Note: the PDK is modified. The flow below ran on ASAP7 with modified .lib files, in which the cells' delays, pin capacitances and power were randomly rescaled. The results are therefore not those of the original ASAP7. The other PDK files (.lef, .gds, wire RC) are unchanged.

==> config.mk <==
export PLATFORM = asap7
export DESIGN_NAME = pe_inj_ctrl
export DESIGN_NICKNAME = d
export VERILOG_FILES = /design/src/rtl/pe_inj_ctrl.sv
export SDC_FILE = /design/constraint.sdc
export NUM_CORES = 1
export LEC_CHECK = 0
export ABC_AREA = 1
export BUFFER_PORTS_ARGS = -buffer_cell BUFx2_ASAP7_75t_R
export CAP_MARGIN = 20
export CORE_MARGIN = 1
export CORE_UTILIZATION = 55
export CORNER = WC
export CTS_BUF_LIST = BUFx8_ASAP7_75t_R
export CTS_CLUSTER_DIAMETER = 5
export CTS_CLUSTER_SIZE = 8
export DETAILED_ROUTE_END_ITERATION = 8
export MAX_ROUTING_LAYER = M5
export PLACE_DENSITY = 0.76
export SYNTH_ARGS = -nofsm -noshare
export SYNTH_HDL_FRONTEND = slang
export SYNTH_SLANG_ARGS = --single-unit
export TNS_END_PERCENT = 1
export WC_NLDM_LIB_FILES = /design/modified/asap7sc7p5t_AO_RVT_SS_nldm_211120.lib /design/modified/asap7sc7p5t_INVBUF_RVT_SS_nldm_220122.lib /design/modified/asap7sc7p5t_OA_RVT_SS_nldm_211120.lib /design/modified/asap7sc7p5t_SIMPLE_RVT_SS_nldm_211120.lib /design/modified/asap7sc7p5t_SEQ_RVT_SS_nldm_220123.lib
==> constraint.sdc <==
# times in ps, capacitances in fF
create_clock -name clk -period 293 [get_ports clk]
set_clock_uncertainty 15 [all_clocks]
set_input_delay 29.3 -clock clk [delete_from_list [all_inputs] [get_ports clk]]
set_output_delay 29.3 -clock clk [all_outputs]
set_load 3 [all_outputs]
==> src/rtl/pe_inj_ctrl.sv <==
// pe_inj_ctrl: injection controller for one PE's 2-VC flit source memory.
//
// Issues rd_en to the flit memory (rd_en doubles as the crossbar arbiter
// request). A flit moves on any cycle with rd_en & grt. Packets stay atomic on
// one VC, downstream credits are tracked per VC, a programmable idle gap is
// inserted between packets, and the run stops after NUM_PKT packets.
//
// Ports:
//   clk        clock, rising edge
//   rst_       asynchronous reset, active-high
//   start      single-cycle pulse, starts a run from IDLE or DONE
//   gap_cfg    idle cycles between a tail flit and the next head flit
//   grt        grant from the crossbar arbiter
//   fifo_ovch  VC of the flit being read (meaningful when rd_en & grt)
//   cred_ret   per-VC credit return pulses (bit0 = VC0, bit1 = VC1)
//   rd_en      read request to flit memory / request to arbiter
//   busy       high in HEAD, BODY, GAP
//   done       high in DONE
//   pkt_cnt    packets completed in the current run
//   cred_err   sticky: credit returned to an already-full counter
module pe_inj_ctrl #(
    parameter int FLITS_PER_PKT = 4,
    parameter int NUM_PKT       = 64,
    parameter int CRED_DEPTH    = 4,
    parameter int CREDW         = 3,
    parameter int GAPW          = 4
) (
    input  logic            clk,
    input  logic            rst_,
    input  logic            start,
    input  logic [GAPW-1:0] gap_cfg,
    input  logic            grt,
    input  logic            fifo_ovch,
    input  logic [1:0]      cred_ret,
    output logic            rd_en,
    output logic            busy,
    output logic            done,
    output logic [6:0]      pkt_cnt,
    output logic            cred_err
);

    typedef enum logic [2:0] {
        S_IDLE,
        S_HEAD,
        S_BODY,
        S_GAP,
        S_DONE
    } state_t;

    localparam logic [CREDW-1:0] CRED_FULL = CREDW'(CRED_DEPTH);
    localparam logic [3:0]       TAIL_IDX  = 4'(FLITS_PER_PKT - 1);
    localparam logic [6:0]       LAST_PKT  = 7'(NUM_PKT - 1);

    state_t                  state, state_nxt;
    logic [1:0][CREDW-1:0]   cred;
    logic [3:0]              flit_cnt;
    logic                    cur_vc;
    logic [GAPW-1:0]         gap_cnt;

    logic                    xfer;
    logic                    xfer_vc;
    logic                    tail;
    logic [1:0]              dec;
    logic                    load_gap;
    logic                    clr_pkt;

    // rd_en depends only on state and credit registers, never on grt, so the
    // arbiter handshake has no combinational loop.
    always_comb begin
        rd_en = 1'b0;
        case (state)
            // Head's VC is unknown until read, so both VCs need credit.
            S_HEAD:  rd_en = (cred[0] != '0) && (cred[1] != '0);
            S_BODY:  rd_en = (cred[cur_vc] != '0);
            default: rd_en = 1'b0;
        endcase
    end

    assign busy    = (state == S_HEAD) || (state == S_BODY) || (state == S_GAP);
    assign done    = (state == S_DONE);
    assign xfer    = rd_en & grt;
    // Body flits always go on the VC latched at the head.
    assign xfer_vc = (state == S_HEAD) ? fifo_ovch : cur_vc;
    assign tail    = (state == S_BODY) && xfer && (flit_cnt == TAIL_IDX);
    assign dec[0]  = xfer & ~xfer_vc;
    assign dec[1]  = xfer &  xfer_vc;

    always_comb begin
        state_nxt = state;
        load_gap  = 1'b0;
        clr_pkt   = 1'b0;
        case (state)
            S_IDLE, S_DONE: begin
                if (start) begin
                    state_nxt = S_HEAD;
                    clr_pkt   = 1'b1;
                end
            end
            S_HEAD: begin
                if (xfer) state_nxt = S_BODY;
            end
            S_BODY: begin
                if (tail) begin
                    if (pkt_cnt == LAST_PKT) begin
                        state_nxt = S_DONE;
                    end else if (gap_cfg == '0) begin
                        state_nxt = S_HEAD;
                    end else begin
                        state_nxt = S_GAP;
                        load_gap  = 1'b1;
                    end
                end
            end
            S_GAP: begin
                if (gap_cnt == GAPW'(1)) state_nxt = S_HEAD;
            end
            default: state_nxt = S_IDLE;
        endcase
    end

    always_ff @(posedge clk or posedge rst_) begin
        if (rst_) begin
            state    <= S_IDLE;
            flit_cnt <= '0;
            cur_vc   <= 1'b0;
            gap_cnt  <= '0;
            pkt_cnt  <= '0;
        end else begin
            state <= state_nxt;
            if (state == S_HEAD && xfer) begin
                cur_vc   <= fifo_ovch;
                flit_cnt <= 4'd1;
            end else if (state == S_BODY && xfer) begin
                flit_cnt <= flit_cnt + 4'd1;
            end
            if (load_gap) begin
                gap_cnt <= gap_cfg;
            end else if (state == S_GAP) begin
                gap_cnt <= gap_cnt - GAPW'(1);
            end
            if (clr_pkt) begin
                pkt_cnt <= '0;
            end else if (tail) begin
                pkt_cnt <= pkt_cnt + 7'd1;
            end
        end
    end

    // Credits update in every state. A use and a return on the same VC in
    // the same cycle cancel out; a return to a full counter is an error.
    always_ff @(posedge clk or posedge rst_) begin
        if (rst_) begin
            cred     <= {CRED_FULL, CRED_FULL};
            cred_err <= 1'b0;
        end else begin
            for (int v = 0; v < 2; v++) begin
                if (dec[v] && !cred_ret[v]) begin
                    cred[v] <= cred[v] - CREDW'(1);
                end else if (cred_ret[v] && !dec[v]) begin
                    if (cred[v] == CRED_FULL) cred_err <= 1'b1;
                    else                      cred[v]  <= cred[v] + CREDW'(1);
                end
            end
        end
    end

endmodule

==> asap7_excerpts/config.mk <==
# From asap7/config.mk (excerpt)
# A value set with ?= is a default, which the design's own settings replace.
export DONT_USE_CELLS          = *x1p*_ASAP7* *xp*_ASAP7*
export DONT_USE_CELLS          += SDF* ICG*
export MIN_ROUTING_LAYER       ?= M2
export MIN_CLK_ROUTING_LAYER   ?= M4
export MAX_ROUTING_LAYER       ?= M7
==> asap7_excerpts/tech.lef <==
# From asap7/lef/asap7_tech_1x_201209.lef (excerpt)
LAYER M1
  TYPE ROUTING ;
  DIRECTION VERTICAL ;
  PITCH 0.036 ;
  WIDTH 0.018 ;
END M1
LAYER M2
  TYPE ROUTING ;
  DIRECTION HORIZONTAL ;
  WIDTH 0.018 ;
  PITCH 0.045 0.036 ;
END M2
LAYER M3
  TYPE ROUTING ;
  DIRECTION VERTICAL ;
  PITCH 0.036 ;
  WIDTH 0.018 ;
END M3
LAYER M4
  TYPE ROUTING ;
  DIRECTION HORIZONTAL ;
  PITCH 0.048 ;
  WIDTH 0.024 ;
END M4
LAYER M5
  TYPE ROUTING ;
  DIRECTION VERTICAL ;
  PITCH 0.048 ;
  WIDTH 0.024 ;
END M5
LAYER M6
  TYPE ROUTING ;
  DIRECTION HORIZONTAL ;
  PITCH 0.064 ;
  WIDTH 0.032 ;
END M6
LAYER M7
  TYPE ROUTING ;
  DIRECTION VERTICAL ;
  PITCH 0.064 ;
  WIDTH 0.032 ;
  TYPE ROUTING ;
  DIRECTION VERTICAL ;
END M7
# From asap7/lef/asap7sc7p5t_28_R_1x_220121a.lef (excerpt)
SITE asap7sc7p5t
  CLASS CORE ;
  SIZE 0.054 BY 0.270 ;
END asap7sc7p5t
==> asap7_excerpts/setRC.tcl <==
# From asap7/setRC.tcl (excerpt)
# Resistance in kohm and capacitance in fF, per um of wire. Final timing uses extracted values instead.
set_layer_rc -layer M2 -resistance 4.62311E-02 -capacitance 1.84542E-01
set_layer_rc -layer M3 -resistance 3.63251E-02 -capacitance 1.53955E-01
set_layer_rc -layer M4 -resistance 2.03083E-02 -capacitance 1.89434E-01
set_layer_rc -layer M5 -resistance 1.93005E-02 -capacitance 1.71593E-01
set_layer_rc -layer M6 -resistance 1.18619E-02 -capacitance 1.76146E-01
set_layer_rc -layer M7 -resistance 1.25311E-02 -capacitance 1.47030E-01
set_wire_rc -signal -resistance 3.23151E-02 -capacitance 1.73323E-01
set_wire_rc -clock -resistance 5.13971E-02 -capacitance 1.44549E-01
==> asap7_excerpts/modified/cells.lib <==
/* Modified .lib (not the original ASAP7 values) */
/* An excerpt, not the whole library; the values are the modified ones that the flow read. It holds,
   for a selection of cell families, the type with the most total area after synthesis of the first
   run. Some cells of the worst setup path after layout of the first run are included. Delay tables
   are given for some arcs of that path, cut to the rows and columns near its slews and loads.
   Further tables are examples, with their first few index points only. Units and nominal
   conditions, the same in each file, are given once. Other cells, attributes and tables are
   omitted. */
/* /design/modified/asap7sc7p5t_AO_RVT_SS_nldm_211120.lib (modified) */
library (asap7sc7p5t_AO_RVT_SS_nldm_211120) {
  delay_model : table_lookup;
  capacitive_load_unit (1,ff);
  leakage_power_unit : "1pW";
  time_unit : "1ps";
  voltage_unit : "1V";
  nom_voltage : 0.63;
  lu_table_template (delay_template_7x7_x1) {
    variable_1 : input_net_transition;
    variable_2 : total_output_net_capacitance;
  }
  cell (AOI21x1_ASAP7_75t_R) {
    area : 0.11664;
    leakage_power () {
      value : 1989.65;
    }
    pin (Y) {
      direction : output;
      function : "(!A1 * !B) + (!A2 * !B)";
      max_capacitance : 23.04;
      timing () {
        related_pin : "A2";
        timing_sense : negative_unate;
        timing_type : combinational;
        cell_rise (delay_template_7x7_x1) {
          index_1 ("20, 40");
          index_2 ("0.36, 0.72, 1.44, 2.88");
          values ( \
            "11.661, 13.3637, 16.6452, 23.2037", \
            "14.1725, 16.2179, 20.02, 26.7802" \
          );
        }
      }
    }
    pin (A1) {
      direction : input;
      capacitance : 0.833855;
    }
    pin (A2) {
      direction : input;
      capacitance : 0.717135;
    }
    pin (B) {
      direction : input;
      capacitance : 0.863743;
    }
  }
}
/* /design/modified/asap7sc7p5t_INVBUF_RVT_SS_nldm_220122.lib (modified) */
library (asap7sc7p5t_INVBUF_RVT_SS_nldm_211120) {
  lu_table_template (delay_template_7x7_x1) {
    variable_1 : input_net_transition;
    variable_2 : total_output_net_capacitance;
  }
  cell (BUFx2_ASAP7_75t_R) {
    area : 0.0729;
    leakage_power () {
      value : 1433.28;
    }
    pin (Y) {
      direction : output;
      function : "A";
      max_capacitance : 92.16;
      timing () {
        related_pin : "A";
        timing_sense : positive_unate;
        timing_type : combinational;
        cell_rise (delay_template_7x7_x1) {
          index_1 ("5, 10");
          index_2 ("1.44, 2.88, 5.76");
          values ( \
            "14.8883, 18.1199, 24.0129", \
            "16.0456, 19.2916, 25.1239" \
          );
        }
      }
    }
    pin (A) {
      direction : input;
      capacitance : 0.501435;
    }
  }
  cell (INVx1_ASAP7_75t_R) {
    area : 0.04374;
    leakage_power () {
      value : 650.585;
    }
    pin (Y) {
      direction : output;
      function : "!A";
      max_capacitance : 46.08;
    }
    pin (A) {
      direction : input;
      capacitance : 0.590341;
    }
  }
  cell (INVx2_ASAP7_75t_R) {
    area : 0.05832;
    pin (Y) {
      direction : output;
      function : "!A";
      max_capacitance : 92.16;
      timing () {
        related_pin : "A";
        timing_sense : negative_unate;
        timing_type : combinational;
        cell_fall (delay_template_7x7_x1) {
          index_1 ("20, 40");
          index_2 ("1.44, 2.88, 5.76, 11.52");
          values ( \
            "9.75513, 12.9328, 18.3346, 29.054", \
            "13.1572, 17.5811, 24.2628, 35.0574" \
          );
        }
      }
    }
    pin (A) {
      direction : input;
      capacitance : 1.13155;
    }
  }
}
/* /design/modified/asap7sc7p5t_OA_RVT_SS_nldm_211120.lib (modified) */
library (asap7sc7p5t_OA_RVT_SS_nldm_211120) {
  lu_table_template (delay_template_7x7_x1) {
    variable_1 : input_net_transition;
    variable_2 : total_output_net_capacitance;
  }
  cell (OAI21x1_ASAP7_75t_R) {
    area : 0.11664;
    leakage_power () {
      value : 1775.57;
    }
    pin (Y) {
      direction : output;
      function : "(!A1 * !A2) + (!B)";
      max_capacitance : 46.08;
      timing () {
        related_pin : "A1";
        timing_sense : negative_unate;
        timing_type : combinational;
        cell_rise (delay_template_7x7_x1) {
          index_1 ("5, 10, 20");
          index_2 ("0.72, 1.44, 2.88");
          values ( \
            "13.6009, 17.8095, 26.0974", \
            "14.8706, 19.0592, 27.4067", \
            "17.5936, 21.7927, 30.1555" \
          );
        }
      }
    }
    pin (A1) {
      direction : input;
      capacitance : 0.874004;
    }
    pin (A2) {
      direction : input;
      capacitance : 0.743212;
    }
    pin (B) {
      direction : input;
      capacitance : 0.992426;
    }
  }
}
/* /design/modified/asap7sc7p5t_SIMPLE_RVT_SS_nldm_211120.lib (modified) */
library (asap7sc7p5t_SIMPLE_RVT_SS_nldm_211120) {
  lu_table_template (delay_template_7x7_x1) {
    variable_1 : input_net_transition;
    variable_2 : total_output_net_capacitance;
  }
  power_lut_template (power_template_7x7_x1) {
    variable_1 : input_transition_time;
    variable_2 : total_output_net_capacitance;
  }
  cell (AND3x1_ASAP7_75t_R) {
    area : 0.08748;
    leakage_power () {
      value : 1040.38;
    }
    pin (Y) {
      direction : output;
      function : "(A * B * C)";
      max_capacitance : 46.08;
      timing () {
        related_pin : "A";
        timing_sense : positive_unate;
        timing_type : combinational;
        cell_rise (delay_template_7x7_x1) {
          index_1 ("5, 10");
          index_2 ("0.72, 1.44, 2.88");
          values ( \
            "25.5668, 30.2177, 38.2865", \
            "26.5318, 31.1554, 39.2472" \
          );
        }
      }
    }
    pin (A) {
      direction : input;
      capacitance : 0.422474;
    }
    pin (B) {
      direction : input;
      capacitance : 0.393572;
    }
    pin (C) {
      direction : input;
      capacitance : 0.392964;
    }
  }
  cell (NAND2x1_ASAP7_75t_R) {
    area : 0.08748;
    pin (Y) {
      direction : output;
      function : "(!A) + (!B)";
      max_capacitance : 46.08;
      timing () {
        related_pin : "B";
        timing_sense : negative_unate;
        timing_type : combinational;
        cell_rise (delay_template_7x7_x1) {
          index_1 ("10, 20");
          index_2 ("1.44, 2.88, 5.76");
          values ( \
            "11.348, 17.0177, 28.1666", \
            "13.3918, 19.1201, 30.3345" \
          );
        }
      }
    }
    pin (A) {
      direction : input;
      capacitance : 0.684425;
    }
    pin (B) {
      direction : input;
      capacitance : 0.684089;
    }
  }
  cell (NAND3x1_ASAP7_75t_R) {
    area : 0.16038;
    leakage_power () {
      value : 864.958;
    }
    pin (Y) {
      direction : output;
      function : "(!A) + (!B) + (!C)";
      max_capacitance : 46.08;
      internal_power () {
        related_pin : "C";
        rise_power (power_template_7x7_x1) {
          index_1 ("5, 10, 20");
          index_2 ("0.72, 1.44");
          values ( \
            "0.390063, 0.390431", \
            "0.386559, 0.386866", \
            "0.379029, 0.381098" \
          );
        }
      }
    }
    pin (A) {
      direction : input;
      capacitance : 0.891922;
    }
    pin (B) {
      direction : input;
      capacitance : 0.866621;
    }
    pin (C) {
      direction : input;
      capacitance : 0.828267;
    }
  }
  cell (NOR2x1_ASAP7_75t_R) {
    area : 0.08748;
    leakage_power () {
      value : 1027.92;
    }
    pin (Y) {
      direction : output;
      function : "(!A * !B)";
      max_capacitance : 46.08;
      internal_power () {
        related_pin : "B";
        rise_power (power_template_7x7_x1) {
          index_1 ("5, 10");
          index_2 ("0.72, 1.44, 2.88");
          values ( \
            "0.247107, 0.250703, 0.252678", \
            "0.240482, 0.244795, 0.248404" \
          );
        }
      }
    }
    pin (A) {
      direction : input;
      capacitance : 0.82738;
    }
    pin (B) {
      direction : input;
      capacitance : 0.840976;
    }
  }
  cell (NOR2x2_ASAP7_75t_R) {
    area : 0.1458;
    pin (Y) {
      direction : output;
      function : "(!A * !B)";
      max_capacitance : 92.16;
      timing () {
        related_pin : "A";
        timing_sense : negative_unate;
        timing_type : combinational;
        cell_fall (delay_template_7x7_x1) {
          index_1 ("40, 80");
          index_2 ("2.88, 5.76");
          values ( \
            "16.3659, 20.802", \
            "22.4407, 28.4565" \
          );
        }
      }
      timing () {
        related_pin : "B";
        timing_sense : negative_unate;
        timing_type : combinational;
        cell_rise (delay_template_7x7_x1) {
          index_1 ("10, 20");
          index_2 ("1.44, 2.88, 5.76");
          values ( \
            "7.98869, 10.7792, 16.1971", \
            "9.6733, 12.4586, 17.8747" \
          );
        }
      }
    }
    pin (A) {
      direction : input;
      capacitance : 1.59291;
    }
    pin (B) {
      direction : input;
      capacitance : 1.69595;
    }
  }
  cell (OR3x1_ASAP7_75t_R) {
    area : 0.08748;
    leakage_power () {
      value : 925.34;
    }
    pin (Y) {
      direction : output;
      function : "(A) + (B) + (C)";
      max_capacitance : 46.08;
      timing () {
        related_pin : "A";
        timing_sense : positive_unate;
        timing_type : combinational;
        cell_rise (delay_template_7x7_x1) {
          index_1 ("5, 10, 20");
          index_2 ("0.72, 1.44, 2.88");
          values ( \
            "12.898, 16.1656, 22.4268", \
            "14.0673, 17.3509, 23.6417", \
            "16.3992, 19.6654, 25.8846" \
          );
        }
      }
    }
    pin (A) {
      direction : input;
      capacitance : 0.373442;
    }
    pin (B) {
      direction : input;
      capacitance : 0.347414;
    }
    pin (C) {
      direction : input;
      capacitance : 0.347768;
    }
  }
  cell (TIEHIx1_ASAP7_75t_R) {
    area : 0.04374;
    leakage_power () {
      value : 0.733538;
    }
    pin (H) {
      direction : output;
      function : "1";
    }
  }
  cell (XOR2x2_ASAP7_75t_R) {
    area : 0.16038;
    leakage_power () {
      value : 4015.67;
    }
    pin (Y) {
      direction : output;
      function : "(A * !B) + (!A * B)";
      max_capacitance : 92.16;
      timing () {
        related_pin : "A";
        timing_sense : positive_unate;
        timing_type : combinational;
        when : "!B";
        cell_rise (delay_template_7x7_x1) {
          index_1 ("5, 10");
          index_2 ("1.44, 2.88, 5.76");
          values ( \
            "25.5933, 30.3238, 38.4745", \
            "26.7218, 31.4422, 39.5871" \
          );
        }
      }
    }
    pin (A) {
      direction : input;
      capacitance : 0.711694;
    }
    pin (B) {
      direction : input;
      capacitance : 0.756971;
    }
  }
}
/* /design/modified/asap7sc7p5t_SEQ_RVT_SS_nldm_220123.lib (modified) */
library (asap7sc7p5t_SEQ_RVT_SS_nldm_220123) {
  lu_table_template (delay_template_7x7) {
    variable_1 : input_net_transition;
    variable_2 : total_output_net_capacitance;
  }
  power_lut_template (passive_power_template_7x1) {
    variable_1 : input_transition_time;
  }
  cell (DFFASRHQNx1_ASAP7_75t_R) {
    area : 0.37908;
    leakage_power () {
      value : 3163.47;
    }
    pin (QN) {
      direction : output;
      function : "IQN";
      max_capacitance : 46.08;
      timing () {
        related_pin : "CLK";
        timing_sense : non_unate;
        timing_type : rising_edge;
        cell_fall (delay_template_7x7) {
          index_1 ("10, 20");
          index_2 ("5.76, 11.52");
          values ( \
            "80.823, 101.752", \
            "83.1859, 104.102" \
          );
        }
      }
    }
    pin (CLK) {
      direction : input;
      capacitance : 0.377564;
      internal_power () {
        when : "(!D * !RESETN * !SETN * !QN)";
        rise_power (passive_power_template_7x1) {
          index_1 ("5, 10");
          values ( \
            "0.163446, 0.162236" \
          );
        }
      }
    }
    pin (D) {
      direction : input;
      capacitance : 0.459196;
    }
    pin (RESETN) {
      direction : input;
      capacitance : 0.612502;
    }
    pin (SETN) {
      direction : input;
      capacitance : 0.892977;
    }
    ff (IQN,IQNN) {
      clear : "!SETN";
      clocked_on : "CLK";
      next_state : "!D";
      preset : "!RESETN";
    }
  }
}
Results with the modified .lib:
### The excerpt's cells in the synthesized netlist of the first run

Instances and area
* DFFASRHQNx1: count 26, area of all instances 9.856 um2
* NAND3x1: count 25, area of all instances 4.010 um2
* NAND2x1: count 38, area of all instances 3.324 um2
* NOR2x1: count 38, area of all instances 3.324 um2
* AOI21x1: count 16, area of all instances 1.866 um2
* INVx1: count 37, area of all instances 1.618 um2
* NOR2x2: count 6, area of all instances 0.875 um2
* OAI21x1: count 6, area of all instances 0.700 um2
* XOR2x2: count 3, area of all instances 0.481 um2
* OR3x1: count 4, area of all instances 0.350 um2
* AND3x1: count 3, area of all instances 0.262 um2
* INVx2: count 3, area of all instances 0.175 um2
* BUFx2: count 2, area of all instances 0.146 um2
* TIEHIx1: count 1, area of all instances 0.044 um2
* other types (11): count 34, area of all instances 4.899 um2
* all cells: count 242, area of all instances 31.930 um2

### Cell delays on the worst setup path of the routed design of the first run

With extracted wires. A load is pins plus wire; the timer also models wire resistance, so a delay can differ from the table's value at that load.

* path kind: flip-flop to flip-flop
* clock arrival at the launching flip-flop: 38.3 ps

Arc by arc
* DFFASRHQNx1: timing arc CLK->QN, edges rise->fall, wire delay to the input 0.0 ps, input slew 15.6 ps, output load 6.04 fF, cell delay 83.0 ps
* NAND3x2: timing arc B->Y, edges fall->rise, wire delay to the input 0.3 ps, input slew 58.5 ps, output load 9.27 fF, cell delay 36.8 ps
* NOR2x2: timing arc A->Y, edges rise->fall, wire delay to the input 2.6 ps, input slew 55.9 ps, output load 2.94 fF, cell delay 18.8 ps
* NOR2x2: timing arc A->Y, edges fall->rise, wire delay to the input 0.3 ps, input slew 18.5 ps, output load 4.42 fF, cell delay 15.7 ps
* NOR2x1: timing arc B->Y, edges rise->fall, wire delay to the input 0.3 ps, input slew 23.1 ps, output load 3.72 fF, cell delay 18.2 ps
* AOI21x1: timing arc A2->Y, edges fall->rise, wire delay to the input 0.4 ps, input slew 30.1 ps, output load 1.15 fF, cell delay 16.9 ps
* INVx2: timing arc A->Y, edges rise->fall, wire delay to the input 0.0 ps, input slew 21.2 ps, output load 3.45 fF, cell delay 14.2 ps
* NAND2x1: timing arc B->Y, edges fall->rise, wire delay to the input 0.2 ps, input slew 16.9 ps, output load 1.79 fF, cell delay 14.1 ps
* NOR2x1: timing arc B->Y, edges rise->fall, wire delay to the input 0.1 ps, input slew 23.0 ps, output load 1.76 fF, cell delay 12.6 ps
* NOR2x2: timing arc B->Y, edges fall->rise, wire delay to the input 0.1 ps, input slew 15.0 ps, output load 0.51 fF, cell delay 7.0 ps

* data arrival time: 280.1 ps
* required time: 298.6 ps
* path slack: 18.5 ps

Results with the modified .lib:
==> results.yml, run 1 <==
cells_and_area:
  n_fill_cell: 317
  instances_no_fill: 351
  area_growth_pct: 16.2
  final_nets: 309
  drive_gt1_share_pct: 21.5
  antennaDiodeCount: 0
setup_path:
  cpMostUsedCell: "NOR2x2"
  endpoint_kind: "flop"
  crit_chain: "NAND3x2 -> NOR2x2 -> NOR2x2 -> NOR2x1 -> AOI21x1 -> INVx2 -> NAND2x1 -> NOR2x1 -> NOR2x2"
  crit_path_top_delay_cell: "DFFASRHQNx1"
  path_buf_inv: 1
  reg2reg_depth: 9
  critPathMaxFanout: 9
  crit_path_start_kind: "flop"
  required_ps: 299
  cpPeakStageDelay_ps: 83
  path_class: "flop to flop"
  critPathTopFamily: "simple AND/OR/NAND/NOR gates"
  arrival_ps: 280
  timing.rr.start: "state[2]"
  r2r_setup_slack_ps: 18
  reg2reg_to: "state[2]"
grt:
  grt_pass1_vias: 1944
  grt_use_total_pct: 8.99
  grt_pass1_wl_um: 813
  grt-ovfl-total: 0
  grt_max_degree: 16
die:
  rows: 27
  pin_count: 22
  start_util_pct: 57.9
  core_area_sq_um: 55.1
  die_h_um: 9.62
  die_area_sq_um: 92.5
  die_w_um: 9.62
detailed_routing:
  wl_m3_um: 228
  drt_pre_antenna_iters: 3
  drt_wl_total_um: 469
  drt-wirelength-per-cell_um: 1.34
  wl_m4_um: 36
  first_iter_violations: 28
  highest_layer: "M5"
  wl_m2_um: 192
  vias: 2024
  antenna_left: 0
  drc: 0
  vias_per_cell: 5.77
sta:
  period_share_pct: 93.7
  rsz0062_at_grt: "no"
  max_freq_ghz: 3.64
  fin_ws_ps: 18.5
  fin_setup_tns_ps: 0
  finalCriticalPeriod_ps: 275
  worst_pin_slew_ps: 124
  whs_ps: 0.780
  hold_viol: 0
  setup_viol: 0
  slew_viol_final: 0
  max_slew_margin_pct: 61.3
cts:
  tritoncts: "built"
  numCtsBuffers: 3
  clk_latency_ps: 39
  htree_levels: 1
  path_clk_slew_ps: 16
  cts_setup_buffers: 0
  cts_root_buffer: "BUFx8"
  clock_sinks: 26
  max-clock-path-buffers: 2
synthesis:
  synthTopCellsByArea: "DFFASRHQNx1 31%, NAND3x1 13%, NAND2x1 10%"
  synth_comb_area_leader: "simple AND/OR/NAND/NOR gates"
  synth_xor_area_share_pct: 2.05
  syn_inst: 242
  synthFlopType: "DFFASRHQNx1"
  synth_adder_area_share_pct: 0
  yosysSeqAreaShare_pct: 30.9
  synth_cell_type_count: 25
  yosysTopAreaCellShare_pct: 30.9
  synth-seq-cells: 26
  synth_area_per_cell_sq_um: 0.132
  yosys_warnings: 1
  synth_top_area_cell: "DFFASRHQNx1"
  synth_compound_area_share_pct: 10.7
  async_reset_ff_share_pct: 100
  yosys.area_share.simple_pct: 49.5
  synth.cell_area_sq_um: 31.9
  synth_common_cells: "38 x NAND2x1, 38 x NOR2x1, 37 x INVx1"
power:
  internal_power_mw: 0.266
  p_comb_share_pct: 62.6
  p_sw_share_pct: 46.5
  power_frac_seq_pct: 25.0
  powerDensity_mw_per_mm2: 13400
  power_mw: 0.497
  p_leak_nw: 281
  power.clock.fraction_pct: 12.4
  p_switching_mw: 0.231
  ir_drop_v: 0.00390
min_path:
  hold_path_depth: 3
  min_path_type: "primary input to flop"
  holdPathEnd: "cred_err"
  hp-start: "cred_ret[1]"
placement:
  dp_cells: 343
  gp_congestion: 0.557
  hpwl_um: 389
  pre_cts_slack_ps: 20.2
  io_buffers: 21
job:
  cap_violations: 0
status:
  status: "finished, final reports clean"
==> cells in the final DEF (no fill, tap or decap), types with 5 or more instances in the layout <==
| master | instances |
|---|---|
| NAND2x1 | 38 |
| NOR2x1 | 38 |
| INVx1 | 37 |
| BUFx2 | 28 |
| DFFASRHQNx1 | 26 |
| TIEHIx1 | 26 |
| NAND3x1 | 25 |
| AOI21x1 | 16 |
| NOR3x1 | 7 |
| NOR2x2 | 6 |
| NAND2x2 | 6 |
| OAI21x1 | 6 |
| AO21x1 | 5 |
==> cell type report <==
cell class / count / area [sq um] / area share [%]
repair buffers: 28 / 2.04 / 5.50
multi-input cells: 170 / 19.9 / 53.5
flip-flops and latches: 26 / 9.86 / 26.6
clock inverters: 1 / 0.0729 / 0.197
clock buffers: 3 / 0.525 / 1.42
inverters: 43 / 2.03 / 5.46
tie cells: 26 / 1.14 / 3.07
well taps: 54 / 1.57 / 4.25
==> cell families (layout without fill, tap and decap cells) <==
kind of cell,count (synthesis),after routing
buffers and inverters,45,75
XOR/XNOR,4,4
other,1,26
flip-flops,26,26
AO/OA/AOI/OAI,31,31
AND/OR/NAND/NOR,135,135
==> worst reg2reg max path, stage delays in order, from the launching register on <==
cell and delay (ps):
DFFASRHQNx1 83, NAND3x2 37, NOR2x2 21, NOR2x2 16, NOR2x1 19, AOI21x1 17, INVx2 14, NAND2x1 14
NOR2x1 13, NOR2x2 7
==> flip-flops by register name, summed over array words and instances, names as in the netlist <==
| register | count |
|---|---|
| cred_err | 1 |
| state | 3 |
| cred | 6 |
| flit_cnt | 4 |
| cur_vc | 1 |
| pkt_cnt | 7 |
| gap_cnt | 4 |
==> power by group through the flow <==
stage	sequential (mW)	clock (mW)	combinational, mW
CTS	0.125	0.0624	0.313
finish	0.124	0.0617	0.311
global route	0.127	0.0651	0.329
floorplan	0.122	0	0.278
global placement	0.124	0	0.308
detailed placement	0.125	0	0.311
==> what timing repair did <==
item                                   CTS  global route
setup endpoints to repair                0             0
hold buffers                             4             0
resized for setup                        0             0
endpoints found under the hold margin    4             0
==> metrics by stage <==
step                      util [%]  cell area (sq um)
after global routing          67.3               37.1
after floorplan                  -               33.0
after CTS                     67.3               37.1
after detailed placement      65.7               36.2
after global placement        65.7               36.2
final                         67.3               37.1
==> layer usage <==
| metal | vias to the layer above | GRT usage, % |
|---|---|---|
| M1 | 834 | - |
| M7 | - | - |
| M2 | 1105 | 15.7 |
| M3 | 73 | 13.9 |
| M6 | 0 | - |
| M5 | 0 | 2.05 |
| M4 | 12 | 1.96 |
==> worst max-delay path by stage <==
stage | from | end | cells past startpoint
after floorplan | state[2] | pkt_cnt[1] | 8
after global placement | state[2] | state[2] | 9
after detailed placement | state[2] | state[2] | 9
after CTS | state[2] | state[2] | 9
after global routing | state[2] | state[1] | 9
final | state[2] | state[2] | 9
No activity file was read; power rests on OpenSTA's default activity.
==> run 2, diff against run 1 <==
--- a/config.mk
+++ b/config.mk
@@ -11,10 +11,10 @@
 export CORE_MARGIN = 1
 export CORE_UTILIZATION = 55
 export CORNER = WC
-export CTS_BUF_LIST = BUFx8_ASAP7_75t_R
 export CTS_CLUSTER_DIAMETER = 5
 export CTS_CLUSTER_SIZE = 8
 export DETAILED_ROUTE_END_ITERATION = 8
+export HOLD_SLACK_MARGIN = 8.0
 export MAX_ROUTING_LAYER = M5
 export PLACE_DENSITY = 0.76
 export SYNTH_ARGS = -nofsm -noshare
==> constraint.sdc (replaced) <==
# times in ps, capacitances in fF
create_clock -name clk -period 293 [get_ports clk]
set_clock_uncertainty 15 [all_clocks]
set_input_delay 14.65 -clock clk [delete_from_list [all_inputs] [get_ports clk]]
set_output_delay 14.65 -clock clk [all_outputs]
set_load 3 [all_outputs]
Results with the modified .lib:
==> run 2 against run 1 <==
  * Register-to-register slack got worse by 9 ps
  * Largest cell class unchanged
  * First-iteration DRC count is 21% lower
  * Clock power decreased by 40%
  * Critical path type unchanged
==> results.yml, run 2 (same netlist as run 1, synthesis figures left out) <==
sta:
  max_slew_margin_pct: 60.8
  finalCriticalPeriod_ps: 283
  rsz0062_at_grt: "yes"
  slew_viol_final: 0
  hold_viol: 0
  worst_pin_slew_ps: 126
  fin_ws_ps: 9.86
  max_freq_ghz: 3.53
  fin_setup_tns_ps: 0
  setup_viol: 0
  whs_ps: 11.6
  period_share_pct: 96.6
power:
  ir_drop_v: 0.00347
  p_leak_nw: 310
  internal_power_mw: 0.270
  p_sw_share_pct: 46.9
  power.clock.fraction_pct: 7.3
  power_frac_seq_pct: 23.2
  powerDensity_mw_per_mm2: 12800
  p_comb_share_pct: 69.5
  p_switching_mw: 0.239
die:
  die_h_um: 9.62
  pin_count: 22
  rows: 27
  start_util_pct: 57.9
  die_w_um: 9.62
  die_area_sq_um: 92.5
  core_area_sq_um: 55.1
cts:
  cts_root_buffer: "BUFx2"
  tritoncts: "built"
  numCtsBuffers: 3
  clk_latency_ps: 45
  htree_levels: 1
  max-clock-path-buffers: 2
  clock_sinks: 26
  path_clk_slew_ps: 42
placement:
  pre_cts_slack_ps: 20.2
  gp_congestion: 0.557
  io_buffers: 21
  dp_cells: 343
  hpwl_um: 389
cells_and_area:
  largestRegisters: "pkt_cnt: 7 flops, cred: 6 flops"
  area_growth_pct: 24.5
  drive_gt1_share_pct: 30.9
  regMostFlops: "pkt_cnt"
  largest_register_ffs: 7
  n_fill_cell: 293
  final_common_cell: "BUFx2"
  final_nets: 345
  antennaDiodeCount: 0
  final_cell_mix: "65 x BUFx2, 38 x NOR2x1, 37 x NAND2x1, 37 x INVx1"
  instances_no_fill: 387
setup_path:
  arrival_ps: 296
  path_class: "flop to flop"
  crit_path_top_delay_cell: "DFFASRHQNx1"
  critPathMaxFanout: 6
  cpPeakStageDelay_ps: 80
  crit_path_start_kind: "flop"
  endpoint_kind: "flop"
  crit_chain: "INVx3 -> NAND3x2 -> INVx1 -> NAND2x1 -> NOR2x1 -> NAND3x2 -> NOR2x1 -> BUFx2 -> AOI21x1 -> BUFx2"
  required_ps: 306
grt:
  grt_pass1_vias: 2059
  grt-ovfl-total: 0
  grt_pass1_wl_um: 865
  grt_max_degree: 16
  grt_use_total_pct: 9.47
detailed_routing:
  drt_wl_total_um: 502
  vias_per_cell: 5.65
  antenna_left: 0
  drt_pre_antenna_iters: 4
  drc: 0
  first_iter_violations: 22
  vias: 2185
  drt-wirelength-per-cell_um: 1.30
job:
  cap_violations: 0
min_path:
  min_path_type: "primary input to flop"
status:
  status: "finished, final reports clean"
run 2: cell count changes in the layout (fill, tap and decap cells not counted), sizes merged:
cell and delta:
BUF +36
run 2: timing repair:
| action | in CTS | in global routing |
|---|---|---|
| endpoints found under the setup margin | 0 | 3 |
| hold buffers | 35 | 0 |
| hold endpoints to repair | 36 | 0 |
| setup buffers | 0 | 5 |
| gates resized for setup | 0 | 3 |
run 2: routing by layer:
metal | GRT usage, % | share of wire, % | wire [um]
M3 | 15.3 | 51 | 256
M7 | - | 0 | 0
M6 | - | 0 | 0
M5 | 1.91 | 2.4 | 12
M2 | 16.4 | 39 | 196
M4 | 1.64 | 7.4 | 37
run 2: final timing paths:
check                           startpoint  slack [ps]  depth (start not counted)         end
min in group asynchronous             rst_          12                          4  pkt_cnt[1]
worst min register to register  pkt_cnt[4]          38                          1  pkt_cnt[4]
worst min-delay path            gap_cfg[1]          12                          6  gap_cnt[1]
worst max register to register    state[1]          10                         10  gap_cnt[0]
max in group asynchronous             rst_         168                          5     cred[0]
worst max-delay path              state[1]          10                         10  gap_cnt[0]
run 2: power by group through the flow:
| stage | Sequential, mW | Clock [mW] | Combinational, mW |
|---|---|---|---|
| 2_1_floorplan | 0.122 | 0 | 0.278 |
| 3_3_place_gp | 0.124 | 0 | 0.308 |
| 3_5_place_dp | 0.125 | 0 | 0.311 |
| 4_1_cts | 0.124 | 0.0373 | 0.334 |
| 5_1_grt | 0.121 | 0.0393 | 0.373 |
| 6_report | 0.118 | 0.0369 | 0.354 |
run 2: cell type report:
type | instances | area, sq um | share of cell area (%)
clock buffer | 3 | 0.219 | 0.550
clock inverter | 1 | 0.0729 | 0.183
inverter | 43 | 2.03 | 5.10
multi-input combinational | 170 | 20.1 | 50.5
sequential | 26 | 9.86 | 24.8
tap | 54 | 1.57 | 3.96
tie | 26 | 1.14 | 2.86
timing repair buffer | 64 | 4.81 | 12.1
run 2: stage by stage:
step	util (%)	instance area [sq um]	total power, mW
after global routing	72.1	39.8	0.533
after global placement	65.7	36.2	0.433
after detailed placement	65.7	36.2	0.436
final	72.1	39.8	0.509
after floorplan	-	33.0	0.400
after CTS	70.8	39.0	0.495
run 2: critical path, delay by kind of cell, from the launching register on:
kind / cells / cell delay (ps)
buffers and inverters: 4 / 69
AND/OR/NAND/NOR: 5 / 89
flip-flops: 1 / 80
AO/OA/AOI/OAI: 1 / 10
==> run 3, diff against run 2 <==
==> constraint.sdc (replaced) <==
# times in ps, capacitances in fF
create_clock -name clk -period 285 [get_ports clk]
set_clock_uncertainty 15 [all_clocks]
set_input_delay 14.25 -clock clk [delete_from_list [all_inputs] [get_ports clk]]
set_output_delay 14.25 -clock clk [all_outputs]
set_load 3 [all_outputs]
Results with the modified .lib:
==> run 3 against run 2 <==
  * Core utilization is 0.32 points higher
  * Global-route usage hardly changed
  * Sequential share of layout area is 0.11 points lower
  * Non-clock buffer count is 3 higher
  * Sequential power hardly changed
  * Cell count is 0.78% higher
  * Critical path depth stayed put
  * Via count is 0.14% higher
  * Maximum frequency is 2.5% higher
  * Register-to-register slack hardly changed
  * Combinational power is 5% higher
  * Critical path type unchanged
  * Critical endpoint is now state[2]
  * Largest power group unchanged
  * Highest routed layer unchanged
==> results.yml, run 3 (same netlist as run 1, synthesis figures left out) <==
status:
  status: "finished, final reports clean"
grt:
  grt_max_degree: 17
  grt_pass1_vias: 2089
  grt-ovfl-total: 0
  grt_use_total_pct: 9.45
  grt_pass1_wl_um: 872
sta:
  max_slew_margin_pct: 52.4
  fin_setup_tns_ps: 0
  whs_ps: 7.00
  slew_viol_final: 0
  period_share_pct: 96.9
  hold_viol: 0
  fin_ws_ps: 8.88
  worst_pin_slew_ps: 152
  finalCriticalPeriod_ps: 276
  setup_viol: 0
  max_freq_ghz: 3.62
setup_path:
  critPathMaxFanout: 6
  endpoint_kind: "flop"
  arrival_ps: 287
  required_ps: 296
  path_class: "flop to flop"
  crit_path_start_kind: "flop"
detailed_routing:
  drc: 0
  antenna_left: 0
  drt_wl_total_um: 502
  drt-wirelength-per-cell_um: 1.29
  drt_pre_antenna_iters: 2
  vias: 2188
  vias_per_cell: 5.61
  first_iter_violations: 38
power:
  power_frac_seq_pct: 21.9
  p_switching_mw: 0.245
  powerDensity_mw_per_mm2: 13300
  internal_power_mw: 0.287
  p_sw_share_pct: 46.0
  power_mw: 0.533
  ir_drop_v: 0.00355
  p_leak_nw: 313
  p_comb_share_pct: 69.4
  power.clock.fraction_pct: 8.7
cells_and_area:
  seq_area_sq_um: 9.86
  drive_gt1_share_pct: 31.5
  antennaDiodeCount: 0
  n_fill_cell: 294
  final_nets: 348
  final_cell_area_sq_um: 39.9
  instances_no_fill: 390
  postLayoutCoreUtil_pct: 72.5
  final_cell_mix: "67 x BUFx2, 38 x NAND2x1, 38 x NOR2x1"
  regMostFlops: "pkt_cnt"
  largestRegisters: "pkt_cnt: 7 flops, cred: 6 flops"
  final_common_cell: "BUFx2"
  multi_input_area_sq_um: 20.0
  area_growth_pct: 25.1
  largest_register_ffs: 7
cts:
  clk_latency_ps: 44
  htree_levels: 1
  cts_root_buffer: "BUFx2"
  max-clock-path-buffers: 2
  numCtsBuffers: 3
  clock_sinks: 26
  path_clk_slew_ps: 40
  tritoncts: "built"
die:
  pin_count: 22
  die_area_sq_um: 92.5
  core_area_sq_um: 55.1
  die_w_um: 9.62
  die_h_um: 9.62
  rows: 27
  start_util_pct: 57.9
placement:
  pre_cts_slack_ps: 16.4
  gp_congestion: 0.570
  io_buffers: 21
  dp_cells: 346
  placed_cell_area_sq_um: 36.4
  hpwl_um: 393
job:
  cap_violations: 0
min_path:
  min_path_type: "primary input to async pin"
run 3: final timing paths:
kind,slack (ps),end,start,cells past startpoint
setup / recovery,9,state[2],state[1],10
hold / removal,7,cred[3],rst_,3
setup reg to reg,9,state[2],state[1],10
hold reg to reg,39,pkt_cnt[4],pkt_cnt[4],1
max in group asynchronous,172,state[1],rst_,4
min in group clk,11,gap_cnt[0],gap_cfg[0],6
run 3: power by group through the flow:
stage,sequential (mW),clock [mW],combinational [mW]
2_1_floorplan,0.126,0,0.286
3_3_place_gp,0.125,0,0.328
3_5_place_dp,0.125,0,0.331
4_1_cts,0.124,0.0473,0.350
5_1_grt,0.119,0.0488,0.390
6_report,0.117,0.0463,0.370
run 3: worst max-delay path: stages, from the launching register on:
cell and delay (ps):
DFFASRHQNx1 78, BUFx3 24, NAND3x2 22, NOR2x2 16, NOR2x2 17, NOR2x1 19, AOI21x1 18, INVx2 15
NAND2x1 14, NOR2x1 12, NOR2x2 7
run 3: final cells by class:
class	instances	share of cell area [%]
well taps	54	3.94
tie cells	26	2.85
multi-input cells	170	50.1
inverters	43	5.11
clock buffers	4	0.986
repair buffers	67	12.3
flip-flops and latches	26	24.7
run 3: layer usage:
| metal | wire [um] | GRT usage (%) |
|---|---|---|
| M2 | 197 | 16.5 |
| M4 | 35 | 1.73 |
| M3 | 260 | 15.3 |
| M5 | 9 | 1.62 |
| M7 | 0 | - |
| M6 | 0 | - |
run 3: what timing repair did:
item | in CTS | in global routing
endpoints found under the hold margin | 33 | 0
resized for setup | 0 | 3
setup endpoints to repair | 0 | 3
hold buffers | 32 | 0
setup buffers | 0 | 8
